File: config.mk
export PLATFORM = ihp-sg13g2
export DESIGN_NAME = jtframe_cheat_sdram_arb_flat
export DESIGN_NICKNAME = d
export VERILOG_FILES = /design/src/rtl/jtframe_cheat_sdram_arb_if.sv /design/src/rtl/jtframe_cheat_sdram_arb.sv /design/src/flat_wrapper.sv
export SDC_FILE = /design/constraint.sdc
export NUM_CORES = 1
export LEC_CHECK = 0
export BUFFER_PORTS_ARGS = -buffer_cell sg13g2_buf_2
export CAP_MARGIN = 25
export CORE_AREA = 18 18 157 119
export DETAILED_ROUTE_END_ITERATION = 7
export DIE_AREA = 0 0 175 137
export GPL_ROUTABILITY_DRIVEN = 0
export PLACE_DENSITY = 0.82
export SYNTH_ARGS = -nofsm -noshare
export SYNTH_HDL_FRONTEND = slang
export SYNTH_SLANG_ARGS = --single-unit
File: constraint.sdc
create_clock -name clk -period 2.7 [get_ports clk]
set_input_delay 0.27 -clock clk [delete_from_list [all_inputs] [get_ports clk]]
set_output_delay 0.27 -clock clk [all_outputs]
set_load 0.005 [all_outputs]
File: src/rtl/jtframe_cheat_sdram_arb_if.sv
// SDRAM bank-0 request bus between the cheat arbiter and the bank controller.
interface jtframe_cheat_sdram_arb_if #(
    parameter int AW = 22
);
    logic [AW-1:0] addr;
    logic          rd;
    logic          wr;
    logic [15:0]   din;
    logic [1:0]    din_m;
    logic          ack;
    logic          dst;
    logic          rdy;
    logic [15:0]   data_read;

    modport master (
        output addr, rd, wr, din, din_m,
        input  ack, dst, rdy, data_read
    );

    modport slave (
        input  addr, rd, wr, din, din_m,
        output ack, dst, rdy, data_read
    );
endinterface

File: src/rtl/jtframe_cheat_sdram_arb.sv
// Bank-0 arbiter: game has priority, cheat port wins after a starvation guard.
// A grant that never sees ba0_rdy is aborted after TOUT cycles.
module jtframe_cheat_sdram_arb #(
    parameter int AW      = 22,
    parameter int MAXWAIT = 64,
    parameter int TOUT    = 255
)(
    input  logic          rst,
    input  logic          clk,
    input  logic          lock,
    input  logic [AW-1:0] game_addr,
    input  logic          game_rd,
    input  logic          game_wr,
    input  logic [15:0]   game_din,
    input  logic [1:0]    game_din_m,
    output logic          game_ack,
    output logic          game_dst,
    output logic          game_rdy,
    input  logic          pico_req,
    input  logic          pico_wr,
    input  logic [23:0]   pico_addr,
    input  logic [15:0]   pico_din,
    input  logic [1:0]    pico_din_m,
    output logic [15:0]   pico_dout,
    output logic          pico_busy,
    output logic          pico_rdy,
    output logic          pico_err,
    jtframe_cheat_sdram_arb_if.master ba0
);
    localparam int WW = $clog2(MAXWAIT + 1);
    localparam int TW = $clog2(TOUT + 1);

    typedef enum logic [1:0] { IDLE, GAME, PICO } state_t;

    state_t        state;
    logic          pend;
    logic          wr_l;
    logic [AW-1:0] addr_l;
    logic [15:0]   din_l;
    logic [1:0]    din_m_l;
    logic [WW-1:0] wait_cnt;
    logic [TW-1:0] tout_cnt;

    logic in_game;
    logic in_pico;
    logic game_req;
    logic guard;
    logic tout;
    logic pico_end;
    logic accept;
    logic unused_addr;

    assign in_game  = state == GAME;
    assign in_pico  = state == PICO;
    assign game_req = game_rd | game_wr;
    assign guard    = wait_cnt == WW'(MAXWAIT);
    assign tout     = tout_cnt == TW'(TOUT - 1);
    assign pico_end = in_pico & (ba0.rdy | tout);
    // a request arriving as the current cheat transfer ends is kept
    assign accept   = pico_req & ~lock & (~pico_busy | pico_end);

    assign unused_addr = &{1'b0, pico_addr[23:AW]};

    assign ba0.addr  = in_game ? game_addr  : in_pico ? addr_l  : '0;
    assign ba0.din   = in_game ? game_din   : in_pico ? din_l   : '0;
    assign ba0.din_m = in_game ? game_din_m : in_pico ? din_m_l : '0;
    assign ba0.rd    = in_game ? game_rd : in_pico & pend & ~wr_l;
    assign ba0.wr    = in_game ? game_wr : in_pico & pend &  wr_l;

    assign game_ack = in_game & ba0.ack;
    assign game_dst = in_game & ba0.dst;
    assign game_rdy = in_game & ba0.rdy;

    always_ff @(posedge clk or posedge rst) begin
        if (rst) begin
            state     <= IDLE;
            pend      <= 1'b0;
            wr_l      <= 1'b0;
            addr_l    <= '0;
            din_l     <= '0;
            din_m_l   <= '0;
            wait_cnt  <= '0;
            tout_cnt  <= '0;
            pico_dout <= '0;
            pico_busy <= 1'b0;
            pico_rdy  <= 1'b0;
            pico_err  <= 1'b0;
        end else begin
            pico_rdy <= 1'b0;
            tout_cnt <= tout_cnt + TW'(1);
            if (accept) begin
                wr_l      <= pico_wr;
                addr_l    <= pico_addr[AW-1:0];
                din_l     <= pico_din;
                din_m_l   <= pico_din_m;
                pico_busy <= 1'b1;
                pico_err  <= 1'b0;
            end
            if (pico_busy && !in_pico && !guard)
                wait_cnt <= wait_cnt + WW'(1);
            unique case (state)
                IDLE: begin
                    tout_cnt <= '0;
                    if (game_req && !guard) begin
                        state <= GAME;
                    end else if (pico_busy) begin
                        state    <= PICO;
                        pend     <= 1'b1;
                        wait_cnt <= '0;
                    end
                end
                GAME: begin
                    if (ba0.rdy || tout) begin
                        state    <= IDLE;
                        tout_cnt <= '0;
                    end
                end
                PICO: begin
                    if (ba0.ack)
                        pend <= 1'b0;
                    if (ba0.dst && !wr_l)
                        pico_dout <= ba0.data_read;
                    if (pico_end) begin
                        state    <= IDLE;
                        pend     <= 1'b0;
                        tout_cnt <= '0;
                        pico_rdy <= 1'b1;
                        if (!accept)
                            pico_busy <= 1'b0;
                        if (tout && !ba0.rdy)
                            pico_err <= 1'b1;
                    end
                end
                default: state <= IDLE;
            endcase
        end
    end
endmodule

File: src/flat_wrapper.sv
// flat-port wrapper written by rule: the top's interface ports become plain ports
module jtframe_cheat_sdram_arb_flat 
#(
    parameter int AW      = 22,
    parameter int MAXWAIT = 64,
    parameter int TOUT    = 255
)
  (rst, clk, lock, game_addr, game_rd, game_wr, game_din, game_din_m, game_ack, game_dst, game_rdy, pico_req, pico_wr, pico_addr, pico_din, pico_din_m, pico_dout, pico_busy, pico_rdy, pico_err, ba0_addr, ba0_rd, ba0_wr, ba0_din, ba0_din_m, ba0_ack, ba0_dst, ba0_rdy, ba0_data_read);
  jtframe_cheat_sdram_arb_if #(.AW(AW)) ba0_i ();
  input  logic rst;
  input  logic clk;
  input  logic lock;
  input  logic [AW-1:0] game_addr;
  input  logic game_rd;
  input  logic game_wr;
  input  logic [15:0] game_din;
  input  logic [1:0] game_din_m;
  output logic game_ack;
  output logic game_dst;
  output logic game_rdy;
  input  logic pico_req;
  input  logic pico_wr;
  input  logic [23:0] pico_addr;
  input  logic [15:0] pico_din;
  input  logic [1:0] pico_din_m;
  output logic [15:0] pico_dout;
  output logic pico_busy;
  output logic pico_rdy;
  output logic pico_err;
  output wire logic [$bits(ba0_i.addr)-1:0] ba0_addr;
  output wire logic [$bits(ba0_i.rd)-1:0] ba0_rd;
  output wire logic [$bits(ba0_i.wr)-1:0] ba0_wr;
  output wire logic [$bits(ba0_i.din)-1:0] ba0_din;
  output wire logic [$bits(ba0_i.din_m)-1:0] ba0_din_m;
  input wire logic [$bits(ba0_i.ack)-1:0] ba0_ack;
  input wire logic [$bits(ba0_i.dst)-1:0] ba0_dst;
  input wire logic [$bits(ba0_i.rdy)-1:0] ba0_rdy;
  input wire logic [$bits(ba0_i.data_read)-1:0] ba0_data_read;
  assign ba0_addr = ba0_i.addr;
  assign ba0_rd = ba0_i.rd;
  assign ba0_wr = ba0_i.wr;
  assign ba0_din = ba0_i.din;
  assign ba0_din_m = ba0_i.din_m;
  assign ba0_i.ack = ba0_ack;
  assign ba0_i.dst = ba0_dst;
  assign ba0_i.rdy = ba0_rdy;
  assign ba0_i.data_read = ba0_data_read;
  jtframe_cheat_sdram_arb #(.AW(AW), .MAXWAIT(MAXWAIT), .TOUT(TOUT)) u_core (.rst(rst), .clk(clk), .lock(lock), .game_addr(game_addr), .game_rd(game_rd), .game_wr(game_wr), .game_din(game_din), .game_din_m(game_din_m), .game_ack(game_ack), .game_dst(game_dst), .game_rdy(game_rdy), .pico_req(pico_req), .pico_wr(pico_wr), .pico_addr(pico_addr), .pico_din(pico_din), .pico_din_m(pico_din_m), .pico_dout(pico_dout), .pico_busy(pico_busy), .pico_rdy(pico_rdy), .pico_err(pico_err), .ba0(ba0_i));
endmodule
## After elaboration in Yosys (flattened, before gate mapping)

Index checks and enable logic that the tools add are counted.
W data, S select, Z words.

- RAM bits: 0
- Output and inout bits: 64
- Latch bits: 0
- Input port bits: 108
- Bits in registers: 78
- Memories: 0
- Word-level logic and storage cells: 89
- ROM bits: 0

- Reductions and logical operators: 15
- $add $sub $neg: 2
- Muxes and demuxes: 35
- Div/mod/pow operators: 0
- Multiply operators: 0
- Magnitude comparators: 0
- Equal/unequal tests: 10
- Shifts and indexed selects: 0
- Bitwise gates (word level): 15

Operators by type and width:

| cell | count |
|---|---|
| $mux W22 | 2 |
| $mux W16 | 2 |
| $mux W7 | 4 |
| $pmux W8 S3 | 1 |
| $mux W1 | 16 |
| $mux W8 | 2 |
| $mux W2 | 6 |
| $and A1 B1 Y1 | 9 |
| $add A8 B1 Y8 const B | 1 |
| $eq A8 B8 Y1 const B | 1 |
| $add A7 B1 Y7 const B | 1 |
| $eq A7 B7 Y1 const B | 1 |
| $ne A2 B2 Y1 const B | 3 |
| $pmux W2 S3 | 1 |
| $logic_and A1 B1 Y1 | 5 |
| $logic_not A1 Y1 | 4 |
| $reduce_and A4 Y1 | 1 |
| $ne A3 B1 Y1 const B | 1 |
| $ne A3 B3 Y1 const B | 1 |
| $not A1 Y1 | 3 |
| $or A1 B1 Y1 | 3 |
| $reduce_and A3 Y1 | 1 |
| $eq A2 B1 Y1 const B | 1 |
| $eq A2 B2 Y1 const B | 1 |
| 6 further kinds | 6 |

## Longest topological paths before layout

Gate-level depths: netlist of the first run.

- Word-level depth: 9
- Depth in mapped cells: 6
- Mapped depth without buffers: 5

## Least setup slack after synthesis of the first run

OpenSTA, ideal clock, no wires.

- Kind: flip-flop to flip-flop
- From: reg u_core.tout_cnt[1]
- To: reg u_core.wr_l
- Buffers on the path: 1
- Library setup time: 0.122 ns
- Arrival time: 1.174 ns
- Slack: 1.404 ns
- Required time: 2.578 ns
- Stages on the path, launching flop included: 7
- Path through: dfrbpq_1 -> nand4_1 -> nor4_2 -> o21ai_1 -> a21oi_2 -> buf_8 -> mux2_1

- Longest elaborated chain between the ends: 5

Ends and longest elaborated chain:

| element | RTL line | text |
|---|---|---|
| start: declaration | jtframe_cheat_sdram_arb.sv:42 | `logic [TW-1:0] tout_cnt;` |
| start signal: assignment | jtframe_cheat_sdram_arb.sv:90 | `tout_cnt <= tout_cnt + TW'(1);` |
| $eq A8 B8 Y1 | jtframe_cheat_sdram_arb.sv:57 | `assign tout = tout_cnt == TW'(TOUT - 1);` |
| $or A1 B1 Y1 | jtframe_cheat_sdram_arb.sv:58 | `assign pico_end = in_pico & (ba0.rdy \| tout);` |
| $and A1 B1 Y1 | jtframe_cheat_sdram_arb.sv:58 |  |
| $or A1 B1 Y1 | jtframe_cheat_sdram_arb.sv:60 | `assign accept = pico_req & ~lock & (~pico_busy \| pico_end);` |
| $and A1 B1 Y1 | jtframe_cheat_sdram_arb.sv:60 |  |
| end signal: assignment | jtframe_cheat_sdram_arb.sv:92 | `wr_l <= pico_wr;` |
| end: declaration | jtframe_cheat_sdram_arb.sv:37 | `logic wr_l;` |

No other way between the ends.
A chain may end at the register's enable or synchronous reset.

## Worst setup path after layout of the first run

- From: reg u_core.state[0]
- To: out ba0_addr[6]

- Longest elaborated chain between the ends: 3
- Elaborated cells between the ends (all ways): 4

Ends and longest elaborated chain:

| element | RTL line | text |
|---|---|---|
| start: declaration | jtframe_cheat_sdram_arb.sv:35 | `state_t state;` |
| start signal: assignment | jtframe_cheat_sdram_arb.sv:76 | `state <= IDLE;` |
| start signal: assignment | jtframe_cheat_sdram_arb.sv:105 | `state <= GAME;` |
| start signal: assignment | jtframe_cheat_sdram_arb.sv:107 | `state <= PICO;` |
| $eq A2 B2 Y1 | jtframe_cheat_sdram_arb.sv:54 | `assign in_pico = state == PICO;` |
| $mux W22 | jtframe_cheat_sdram_arb.sv:64 | `assign ba0.addr = in_game ? game_addr : in_pico ? addr_l : '0;` |
| $mux W22 * | jtframe_cheat_sdram_arb.sv:64 |  |
| end: declaration | flat_wrapper.sv:30 | `output wire logic [$bits(ba0_i.addr)-1:0] ba0_addr;` |

Mark *: on every way between the ends. The rest lies on a longest branch, timed or not.

==> summary.md, run 1 <==
| Metric | Value |
|---|---|
| Status | `finished, violations left` |
| Violated checks | `fanout limit` |
| Final wirelength | `15,200 µm` |
| Mean Syn Cell Area | `20.2 µm²` |
| Via density | `5.65` |
| WL Metal4 | `134 µm` |
| Clock Path Buffers | `2` |
| Buf+Inv Stages, Crit Path | `5` |
| Max-fanout violation count | `1` |
| Maximum vdd ir drop | `5.42 mV` |
| CP arrival | `1.76 ns` |
| CTS root buf | `buf_8` |
| Setup crit start kind | `register` |
| Max-slew violations | `0` |
| Share of power burned in registers | `51.3%` |
| Largest net degree at the start of global routing | `17` |
| Clock H-tree levels | `4` |
| Port bufs | `169` |
| Die Width | `175 µm` |
| PD cells | `526 nW/µm²` |
| Place WS | `0.980 ns` |
| Worst-skew pair later-pin latency | `0.29 ns` |
| First-pass DRT Iterations | `4` |
| Post-CTS Repair Setup Buffers | `0` |
| Routed len/inst | `28.5 µm` |
| Critical path required time | `2.43 ns` |
| Worst-Margin Slew | `0.490 ns` |
| Total GRT Usage | `8.50%` |
| Highest metal used | `Metal5` |
| Setup TNS | `0 ns` |
| Share of layout cells above drive strength 1 | `35.9%` |
| Detailed-route via count | `3,024` |
| Sw Share | `21.8%` |
| WL Metal2 | `7980 µm` |
| DIE HEIGHT | `137 µm` |
| Cell Chain, Critical Path | `inv_1, nor2_1, buf_2, buf_1, a22oi_1, inv_1, buf_2` |
| Max-slew headroom | `80.5%` |
| Finish-stage setup viols | `0` |
| Number of antenna diodes | `0` |
| Hold Slack | `0.169 ns` |
| Clock power share | `26.5%` |
| Global-route wire length before repair | `22,900 µm` |
| Worst setup margin | `0.672 ns` |
| Unrepaired setup endpoints after global routing | `no` |
| Cell row count | `26` |
| Highest Clock Rate | `493 MHz` |
| CTS tree | `built` |
| Well Taps | `0` |
| Design area | `8980 µm²` |
| Sequential area share after synthesis | `57.9%` |
| Max-capacitance violation count | `0` |
| CTS resizes | `0` |
| Yosys synthesis warning count | `1` |
| Slowest CP cell | `nor2_1` |
| Clock Pin Slew Worst Setup and Hold Paths | `0.03 ns` |
| Period utilization | `75.1%` |
| CP delay by family, top | `buffers and inverters` |
| Final Hold Fails | `0` |
| Yosys cell types | `26` |
| Internal | `3.69 mW` |
| Register bit total from synthesis | `78` |
| Gr ovfl total | `0` |
| Post-Synthesis Cells | `327` |
| Dpl cell area | `8220 µm²` |
| Most frequent cells in the layout | `buf_2 (171), dfrbpq_1 (78), mux2_1 (56), inv_1 (51), a22oi_1 (40)` |
| Commonest non-fill, non-tap cell in the layout | `buf_2` |
| TritonCTS Sinks | `78` |
| Area Growth Syn to Fin | `36.0%` |
| Syn nets | `435` |
| Initial antenna violation count | `0` |
| CTS Hold Bufs | `0` |
| Cell area after synthesis | `6600 µm²` |
| Core area | `13,600 µm²` |
| # DRC | `0` |
| Number of DRC markers in iteration 0 | `150` |
| # nets final | `643` |
| Vias in the first global route | `3,182` |
| Logic pwr share | `22.3%` |
| HPWL after DPL | `12,300 µm` |
| Sw Pwr | `1.03 mW` |
| Fin crit period | `2.03 ns` |
| Crit Path Max Fanout | `8` |
| Antenna Nets Post-Route | `0` |
| Fin util | `65.9%` |
| Worst path max stage delay | `0.41 ns` |
| DIE AREA | `24,000 µm²` |
| WL Metal3 | `7110 µm` |
| Initial Utilization | `48.4%` |
| Total CTS buffers | `17` |
| Critical Path End Type | `primary output` |
| Min-delay worst type | `in -> reg` |
| Crit path kind | `reg -> out` |
| Top-Level Pins | `172` |
| Final setup skew | `0.00383 ns` |
| Primary FF master, synth | `dfrbpq_1` |
| P_leak | `368 nW` |
## synth_stat cells, types with 3 or more instances
| library cell | n | area [µm²] |
|---|---|---|
| xor2_1 | 8 | 116 |
| inv_1 | 49 | 267 |
| a22oi_1 | 40 | 434 |
| mux2_1 | 56 | 1020 |
| o21ai_1 | 7 | 63.5 |
| dfrbpq_1 | 78 | 3820 |
| nor3_1 | 7 | 63.5 |
| buf_1 | 13 | 94.3 |
| nor2_1 | 19 | 138 |
| and2_1 | 4 | 36.3 |
| buf_8 | 4 | 94.3 |
| a21o_1 | 3 | 38.1 |
| nand3_1 | 4 | 36.3 |
| nand2b_1 | 6 | 54.4 |
| nand4_1 | 4 | 43.5 |
| nand2_1 | 8 | 58.1 |
| a21oi_1 | 4 | 36.3 |
| xnor2_1 | 5 | 72.6 |
## path summary, 6_finish.rpt
path | from | to | slack (ns) | depth (start not counted)
worst max-delay path | u_core.state[0] | ba0_addr[6] | 0.67 | 7
worst min-delay path | pico_din[2] | u_core.din_l[2] | 0.17 | 2
worst max register to register | u_core.tout_cnt[1] | u_core.addr_l[1] | 0.99 | 7
worst min register to register | u_core.pico_err | u_core.pico_err | 0.30 | 2
max in group asynchronous | rst | u_core.din_l[0] | 1.75 | 5
min in group asynchronous | rst | u_core.wait_cnt[5] | 0.39 | 3
## state kept, by name, indices dropped and copies added, names as in the netlist
register / cells
u_core.wait_cnt: 7
u_core.din_m_l: 2
u_core.din_l: 16
u_core.pico_err: 1
u_core.pico_busy: 1
u_core.tout_cnt: 8
u_core.state: 2
u_core.pico_rdy: 1
u_core.pico_dout: 16
u_core.addr_l: 22
u_core.wr_l: 1
u_core.pend: 1
## cells by family (layout without fill, tap and decap cells)
family | count (synthesis) | count (layout) | synth area share (%)
AND/OR/NAND/NOR | 57 | 57 | 7.64
buffers and inverters | 67 | 275 | 7.04
multiplexers | 57 | 57 | 15.7
AO/OA/AOI/OAI | 55 | 55 | 8.88
flip-flops | 78 | 78 | 57.9
XOR/XNOR | 13 | 13 | 2.86
## stage by stage
| step | total power, mW | cells |
|---|---|---|
| 4_1_cts | 4.75 | 535 |
| 5_1_grt | 4.94 | 535 |
| 6_report | 4.72 | 535 |
| 3_3_place_gp | 3.42 | 516 |
| 3_5_place_dp | 3.47 | 516 |
| 2_1_floorplan | 2.98 | 327 |
## power groups by stage
stage	clock network [mW]	registers [mW]	logic (mW)
after global placement	0	2.41	1.01
after CTS	1.27	2.42	1.06
after detailed placement	0	2.43	1.04
after floorplan	0	2.37	0.608
final	1.25	2.42	1.05
after global routing	1.32	2.46	1.16
## worst reg2reg max path, stage by stage, from the launching register on
cell and delay [ns]:
dfrbpq_1 0.22, nand4_1 0.18, nor4_2 0.27, o21ai_1 0.14
a21oi_2 0.15, buf_2 0.17, buf_1 0.24, mux2_1 0.22
## metal layers
| layer | vias to the layer above | global-route usage, % |
|---|---|---|
| Metal5 | - | 0 |
| Metal2 | 1382 | 20.0 |
| Metal3 | 35 | 14.6 |
| Metal1 | 1603 | - |
| Metal4 | 4 | 0 |
## layout make-up
type | instances | area (µm²)
Sequential cell | 78 | 3820
Inverter | 49 | 267
Clock inverter | 2 | 10.9
Timing Repair Buffer | 207 | 1810
Clock buffer | 17 | 749
Fill cell | 626 | 4660
Multi-Input combinational cell | 182 | 2320
Power figures use the tool's default switching activity.
==> inputs of run 2 (changes only) <==
--- a/config.mk
+++ b/config.mk
@@ -7,11 +7,11 @@
 export LEC_CHECK = 0
 export BUFFER_PORTS_ARGS = -buffer_cell sg13g2_buf_2
 export CAP_MARGIN = 25
-export CORE_AREA = 18 18 157 119
+export CORE_AREA = 18 18 166 125
 export DETAILED_ROUTE_END_ITERATION = 7
-export DIE_AREA = 0 0 175 137
+export DIE_AREA = 0 0 184 143
 export GPL_ROUTABILITY_DRIVEN = 0
-export PLACE_DENSITY = 0.82
+export PLACE_DENSITY = 0.77
 export SYNTH_ARGS = -nofsm -noshare
 export SYNTH_HDL_FRONTEND = slang
 export SYNTH_SLANG_ARGS = --single-unit
==> constraint.sdc (replaced) <==
create_clock -name clk -period 1.67 [get_ports clk]
set_input_delay 0.167 -clock clk [delete_from_list [all_inputs] [get_ports clk]]
set_output_delay 0.167 -clock clk [all_outputs]
set_load 0.005 [all_outputs]
==> summary.md, run 2 (synthesis results as in run 1) <==
| Metric | Value |
|---|---|
| Detailed-route via count | `3,011` |
| Die Width | `184 µm` |
| Final Hold Fails | `0` |
| Pwr Total | `7.70 mW` |
| Total GRT Usage | `7.87%` |
| Clock Path Buffers | `2` |
| CTS tree | `built` |
| Largest registers | `u_core.addr_l x22, u_core.din_l x16, u_core.pico_dout x16` |
| Finish-stage setup viols | `0` |
| Max FFs per register | `22` |
| Port bufs | `169` |
| Final setup skew | `0.0167 ns` |
| Max-slew headroom | `83.9%` |
| Worst Hold Path Cells | `2` |
| Max-fanout violation count | `1` |
| Max-slew violations | `0` |
| Cell row count | `28` |
| GR Util Metal2 | `18.1%` |
| HPWL after DPL | `12,500 µm` |
| Multi-input logic area | `2320 µm²` |
| Vias in the first global route | `3,308` |
| Biggest register | `u_core.addr_l` |
| Area Growth Syn to Fin | `37.7%` |
| Metal4 usage | `0.212%` |
| R2R cell count | `6` |
| Period utilization | `90.1%` |
| Final wirelength | `15,200 µm` |
| Number of DRC markers in iteration 0 | `151` |
| R2r endpoint | `u_core.tout_cnt[6]` |
| GR peak layer | `Metal2` |
| Highest Clock Rate | `665 MHz` |
| Unrepaired setup endpoints after global routing | `no` |
| Well Taps | `0` |
| PD cells | `847 nW/µm²` |
| Share of layout cells above drive strength 1 | `37.5%` |
| Most frequent cells in the layout | `buf_2 (175), dfrbpq_1 (78), mux2_1 (56), inv_1 (50), a22oi_1 (40)` |
| Maximum vdd ir drop | `10.1 mV` |
| Worst-Margin Slew | `0.405 ns` |
| Setup crit start kind | `register` |
| TritonCTS Sinks | `78` |
| HP Start | `pico_din[11]` |
| Dpl cell area | `8300 µm²` |
| Gr ovfl total | `0` |
| Fin crit period | `1.50 ns` |
| Antenna Nets Post-Route | `0` |
| P_leak | `482 nW` |
| Worst-skew pair later-pin latency | `0.30 ns` |
| # DRC | `0` |
| Via density | `5.57` |
| Clock H-tree levels | `4` |
| First-pass DRT Iterations | `4` |
| R2R setup slack | `0.28 ns` |
| Max-capacitance violation count | `0` |
| Core area | `15,600 µm²` |
| Setup TNS | `0 ns` |
| Register area | `3820 µm²` |
| Hold Crit Endpoint | `u_core.din_l[11]` |
| # nets final | `649` |
| Commonest non-fill, non-tap cell in the layout | `buf_2` |
| Total CTS buffers | `17` |
| Initial Utilization | `42.3%` |
| Status | `finished, violations left` |
| Top-Level Pins | `172` |
| Design area | `9090 µm²` |
| Reg-to-reg startpoint | `u_core.tout_cnt[1]` |
| CP arrival | `1.34 ns` |
| Clock Pin Slew Worst Setup and Hold Paths | `0.03 ns` |
| Fillers | `792` |
| Largest net degree at the start of global routing | `17` |
| Critical path required time | `1.50 ns` |
| Crit Path Max Fanout | `8` |
| Critical Path End Type | `primary output` |
| CTS root buf | `buf_8` |
| Violated checks | `fanout limit` |
| Min-delay worst type | `in -> reg` |
| DIE AREA | `26,300 µm²` |
| Crit path kind | `reg -> out` |
| Initial antenna violation count | `0` |
| Routed len/inst | `28.1 µm` |
| GR Util Metal3 | `13.7%` |
| DIE HEIGHT | `143 µm` |
| Number of antenna diodes | `0` |
| Global-route wire length before repair | `23,000 µm` |
| CTS Hold Bufs | `0` |
run 2: what timing repair did:
action | in CTS | in global routing
setup buffers | 0 | 1
endpoints found under the setup margin | 20 | 15
gates resized for setup | 1 | 2
pin swaps | 0 | 1
run 2: area by class of cell:
| cell class | instances | share of cell area [%] |
|---|---|---|
| clock buffer | 17 | 8.24 |
| clock inverter | 2 | 0.120 |
| inverter | 49 | 2.95 |
| multi-input combinational | 182 | 25.6 |
| timing repair buffer | 213 | 21.1 |
| sequential | 78 | 42.0 |
run 2: power breakdown:
| group | internal, mW | switching (mW) | total (mW) |
|---|---|---|---|
| clock | 1.43 | 0.584 | 2.02 |
| sequential | 3.59 | 0.325 | 3.91 |
| combinational | 1.01 | 0.758 | 1.77 |
run 2: worst max-delay path, cell delays in order, from the launching register on:
cell,delay (ns)
dfrbpq_1,0.23
nor2b_2,0.19
buf_1,0.18
buf_1,0.20
a22oi_1,0.12
inv_1,0.05
buf_2,0.08
run 2: metrics by stage:
stage | hold WS [ns] | setup slack [ns] | util (%) | instances
floorplan | 0.275 | 0.374 | - | 327
global placement | 0.283 | 0.305 | 53.2 | 521
detailed placement | 0.297 | 0.254 | 53.2 | 521
finish | 0.0575 | 0.166 | 58.3 | 541
global route | 0.0139 | 0.0421 | 58.3 | 541
CTS | 0.0522 | 0.0430 | 58.1 | 540
run 2: worst max-delay path by stage:
stage / slack, ns / depth (start not counted) / from / to
after floorplan: 0.37 / 6 / u_core.tout_cnt[1] / u_core.wr_l
after global placement: 0.30 / 7 / u_core.tout_cnt[1] / u_core.addr_l[18]
after detailed placement: 0.25 / 7 / u_core.state[0] / ba0_din[6]
after CTS: 0.04 / 6 / u_core.state[1] / ba0_din[6]
after global routing: 0.04 / 6 / u_core.state[1] / ba0_addr[20]
final: 0.17 / 6 / u_core.state[1] / ba0_addr[20]
run 2: layer usage:
| metal | vias to the layer above | wire length (µm) |
|---|---|---|
| Metal1 | 1608 | - |
| Metal2 | 1359 | 7640 |
| Metal3 | 44 | 7330 |
| Metal4 | 0 | 244 |
| Metal5 | - | 0 |
==> inputs of run 3 (changes only) <==
--- a/config.mk
+++ b/config.mk
@@ -5,13 +5,13 @@
 export SDC_FILE = /design/constraint.sdc
 export NUM_CORES = 1
 export LEC_CHECK = 0
-export BUFFER_PORTS_ARGS = -buffer_cell sg13g2_buf_2
 export CAP_MARGIN = 25
-export CORE_AREA = 18 18 166 125
+export CORE_AREA = 18 18 157 119
 export DETAILED_ROUTE_END_ITERATION = 7
-export DIE_AREA = 0 0 184 143
+export DIE_AREA = 0 0 175 137
+export DONT_BUFFER_PORTS = 1
 export GPL_ROUTABILITY_DRIVEN = 0
-export PLACE_DENSITY = 0.77
+export PLACE_DENSITY = 0.7
 export SYNTH_ARGS = -nofsm -noshare
 export SYNTH_HDL_FRONTEND = slang
 export SYNTH_SLANG_ARGS = --single-unit
==> constraint.sdc (replaced) <==
create_clock -name clk -period 1.67 [get_ports clk]
set_input_delay 0.167 -clock clk [delete_from_list [all_inputs] [get_ports clk]]
set_output_delay 0.167 -clock clk [all_outputs]
set_load 0.02 [all_outputs]
==> summary.md, run 3 (synthesis results as in run 1) <==
| Metric | Value |
|---|---|
| Status | `finished, violations left` |
| Violated checks | `fanout limit` |
| Die Width | `175 µm` |
| Total CTS buffers | `17` |
| Final wirelength | `14,800 µm` |
| Clock Pin Slew Worst Setup and Hold Paths | `0.03 ns` |
| Port bufs | `0` |
| Sw Share | `25.0%` |
| Fin crit period | `1.56 ns` |
| Antenna Nets Post-Route | `0` |
| HPWL after DPL | `10,700 µm` |
| Setup crit start kind | `register` |
| Total GRT Usage | `8.18%` |
| HP Start | `pico_din[8]` |
| Clock H-tree levels | `4` |
| Initial antenna violation count | `0` |
| Max-capacitance violation count | `0` |
| Routed len/inst | `35.1 µm` |
| Sw Pwr | `1.92 mW` |
| Cell Chain, Critical Path | `inv_1, nor2_2, buf_8, buf_2, a22oi_1, inv_1` |
| Critical path required time | `1.50 ns` |
| Final Hold Fails | `0` |
| Gr ovfl total | `0` |
| First-pass DRT Iterations | `4` |
| Reg-to-reg startpoint | `u_core.tout_cnt[1]` |
| Critical path depth | `6` |
| Worst-skew pair later-pin latency | `0.30 ns` |
| # nets final | `528` |
| CTS root buf | `buf_8` |
| Worst Hold Path Cells | `1` |
| Buf+Inv Stages, Crit Path | `4` |
| Well Taps | `0` |
| R2R cell count | `8` |
| CP delay by family, top | `buffers and inverters` |
| Slowest CP cell | `dfrbpq_1` |
| Share of power burned in registers | `52.8%` |
| Logic pwr share | `20.7%` |
| Global-route wire length before repair | `21,600 µm` |
| Worst-Margin Slew | `0.394 ns` |
| Highest Clock Rate | `642 MHz` |
| Commonest non-fill, non-tap cell in the layout | `dfrbpq_1` |
| Min-delay worst type | `in -> reg` |
| Clock power share | `26.5%` |
| Area Growth Syn to Fin | `27.3%` |
| Pwr Total | `7.66 mW` |
| Biggest register | `u_core.addr_l` |
| TritonCTS Sinks | `78` |
| Unrepaired setup endpoints after global routing | `no` |
| Largest registers | `u_core.addr_l x22, u_core.din_l x16, u_core.pico_dout x16` |
| DIE AREA | `24,000 µm²` |
| Core area | `13,600 µm²` |
| Crit path launch | `u_core.state[0]` |
| Max-slew violations | `0` |
| CTS tree | `built` |
| Most frequent cells in the layout | `dfrbpq_1 (78), mux2_1 (56), inv_1 (50), dlygate4sd3_1 (50), a22oi_1 (40)` |
| Cell row count | `26` |
| Crit Path Max Fanout | `8` |
| DIE HEIGHT | `137 µm` |
| PD cells | `912 nW/µm²` |
| Clock Path Buffers | `2` |
| Number of DRC markers in iteration 0 | `148` |
| CP arrival | `1.39 ns` |
| Share of layout cells above drive strength 1 | `8.81%` |
| Initial Utilization | `48.4%` |
| Max FFs per register | `22` |
| Internal | `5.75 mW` |
| Vias in the first global route | `2,738` |
| Period utilization | `93.3%` |
| Max-fanout violation count | `1` |
| Number of antenna diodes | `0` |
| Crit path kind | `reg -> out` |
| Crit-path most repeated cell | `inv_1` |
| P_leak | `403 nW` |
| Max-slew headroom | `84.3%` |
| Final setup skew | `0.0145 ns` |
| Top-Level Pins | `172` |
| Finish-stage setup viols | `0` |
| # DRC | `0` |
| Maximum vdd ir drop | `7.18 mV` |
| Hold Slack | `0.0102 ns` |
| Via density | `6.41` |
| Critical Path End Type | `primary output` |
| Largest net degree at the start of global routing | `17` |
| Worst path max stage delay | `0.25 ns` |
| Detailed-route via count | `2,691` |
## run 3: timing repair
action | in CTS | in global routing
setup buffers | 1 | 1
hold buffers | 38 | 12
gates resized for setup | 2 | 4
hold endpoints to repair | 38 | 12
setup endpoints to repair | 34 | 37
pin swaps | 1 | 1
cloned | 0 | 0
## run 3: worst paths after layout
check	slack, ns	end
min in group asynchronous	0.41	u_core.pico_dout[1]
hold / removal	0.01	u_core.din_l[8]
setup reg to reg	0.16	u_core.addr_l[2]
setup / recovery	0.11	ba0_addr[10]
max in group asynchronous	0.72	u_core.din_l[15]
hold reg to reg	0.32	u_core.addr_l[17]
## run 3: area by class of cell
cell class	count	area, µm²
fillers	644	5230
clock buffers	17	749
inverters	49	269
flip-flops and latches	78	3820
clock inverters	2	10.9
multi-input cells	182	2320
repair buffers	92	1230
## run 3: layer usage
| metal | wire (µm) | track usage [%] | vias up |
|---|---|---|---|
| Metal5 | 2 | 0 | - |
| Metal4 | 223 | 0 | 2 |
| Metal2 | 8380 | 21.8 | 1265 |
| Metal3 | 6150 | 12.1 | 54 |
| Metal1 | - | - | 1370 |
## run 3: metrics by stage
| stage | worst slack, ns | TNS [ns] | cell area, µm² | instances | util [%] |
|---|---|---|---|---|---|
| 2_1_floorplan | 0.374 | 0 | 6600 | 327 | - |
| 3_3_place_gp | 0.207 | 0 | 6770 | 347 | 49.7 |
| 3_5_place_dp | -0.207 | -1.64 | 6790 | 349 | 49.8 |
| 4_1_cts | 0.0745 | 0 | 8180 | 407 | 60.0 |
| 5_1_grt | 0.0175 | 0 | 8400 | 420 | 61.6 |
| 6_report | 0.112 | 0 | 8400 | 420 | 61.6 |
## run 3: power by group through the flow
stage	logic, mW	clock network (mW)	registers, mW
4_1_cts	1.54	2.05	4.04
6_report	1.59	2.03	4.05
5_1_grt	1.73	2.13	4.11
3_5_place_dp	1.47	0	4.06
3_3_place_gp	1.42	0	4.05
2_1_floorplan	1.19	0	3.92
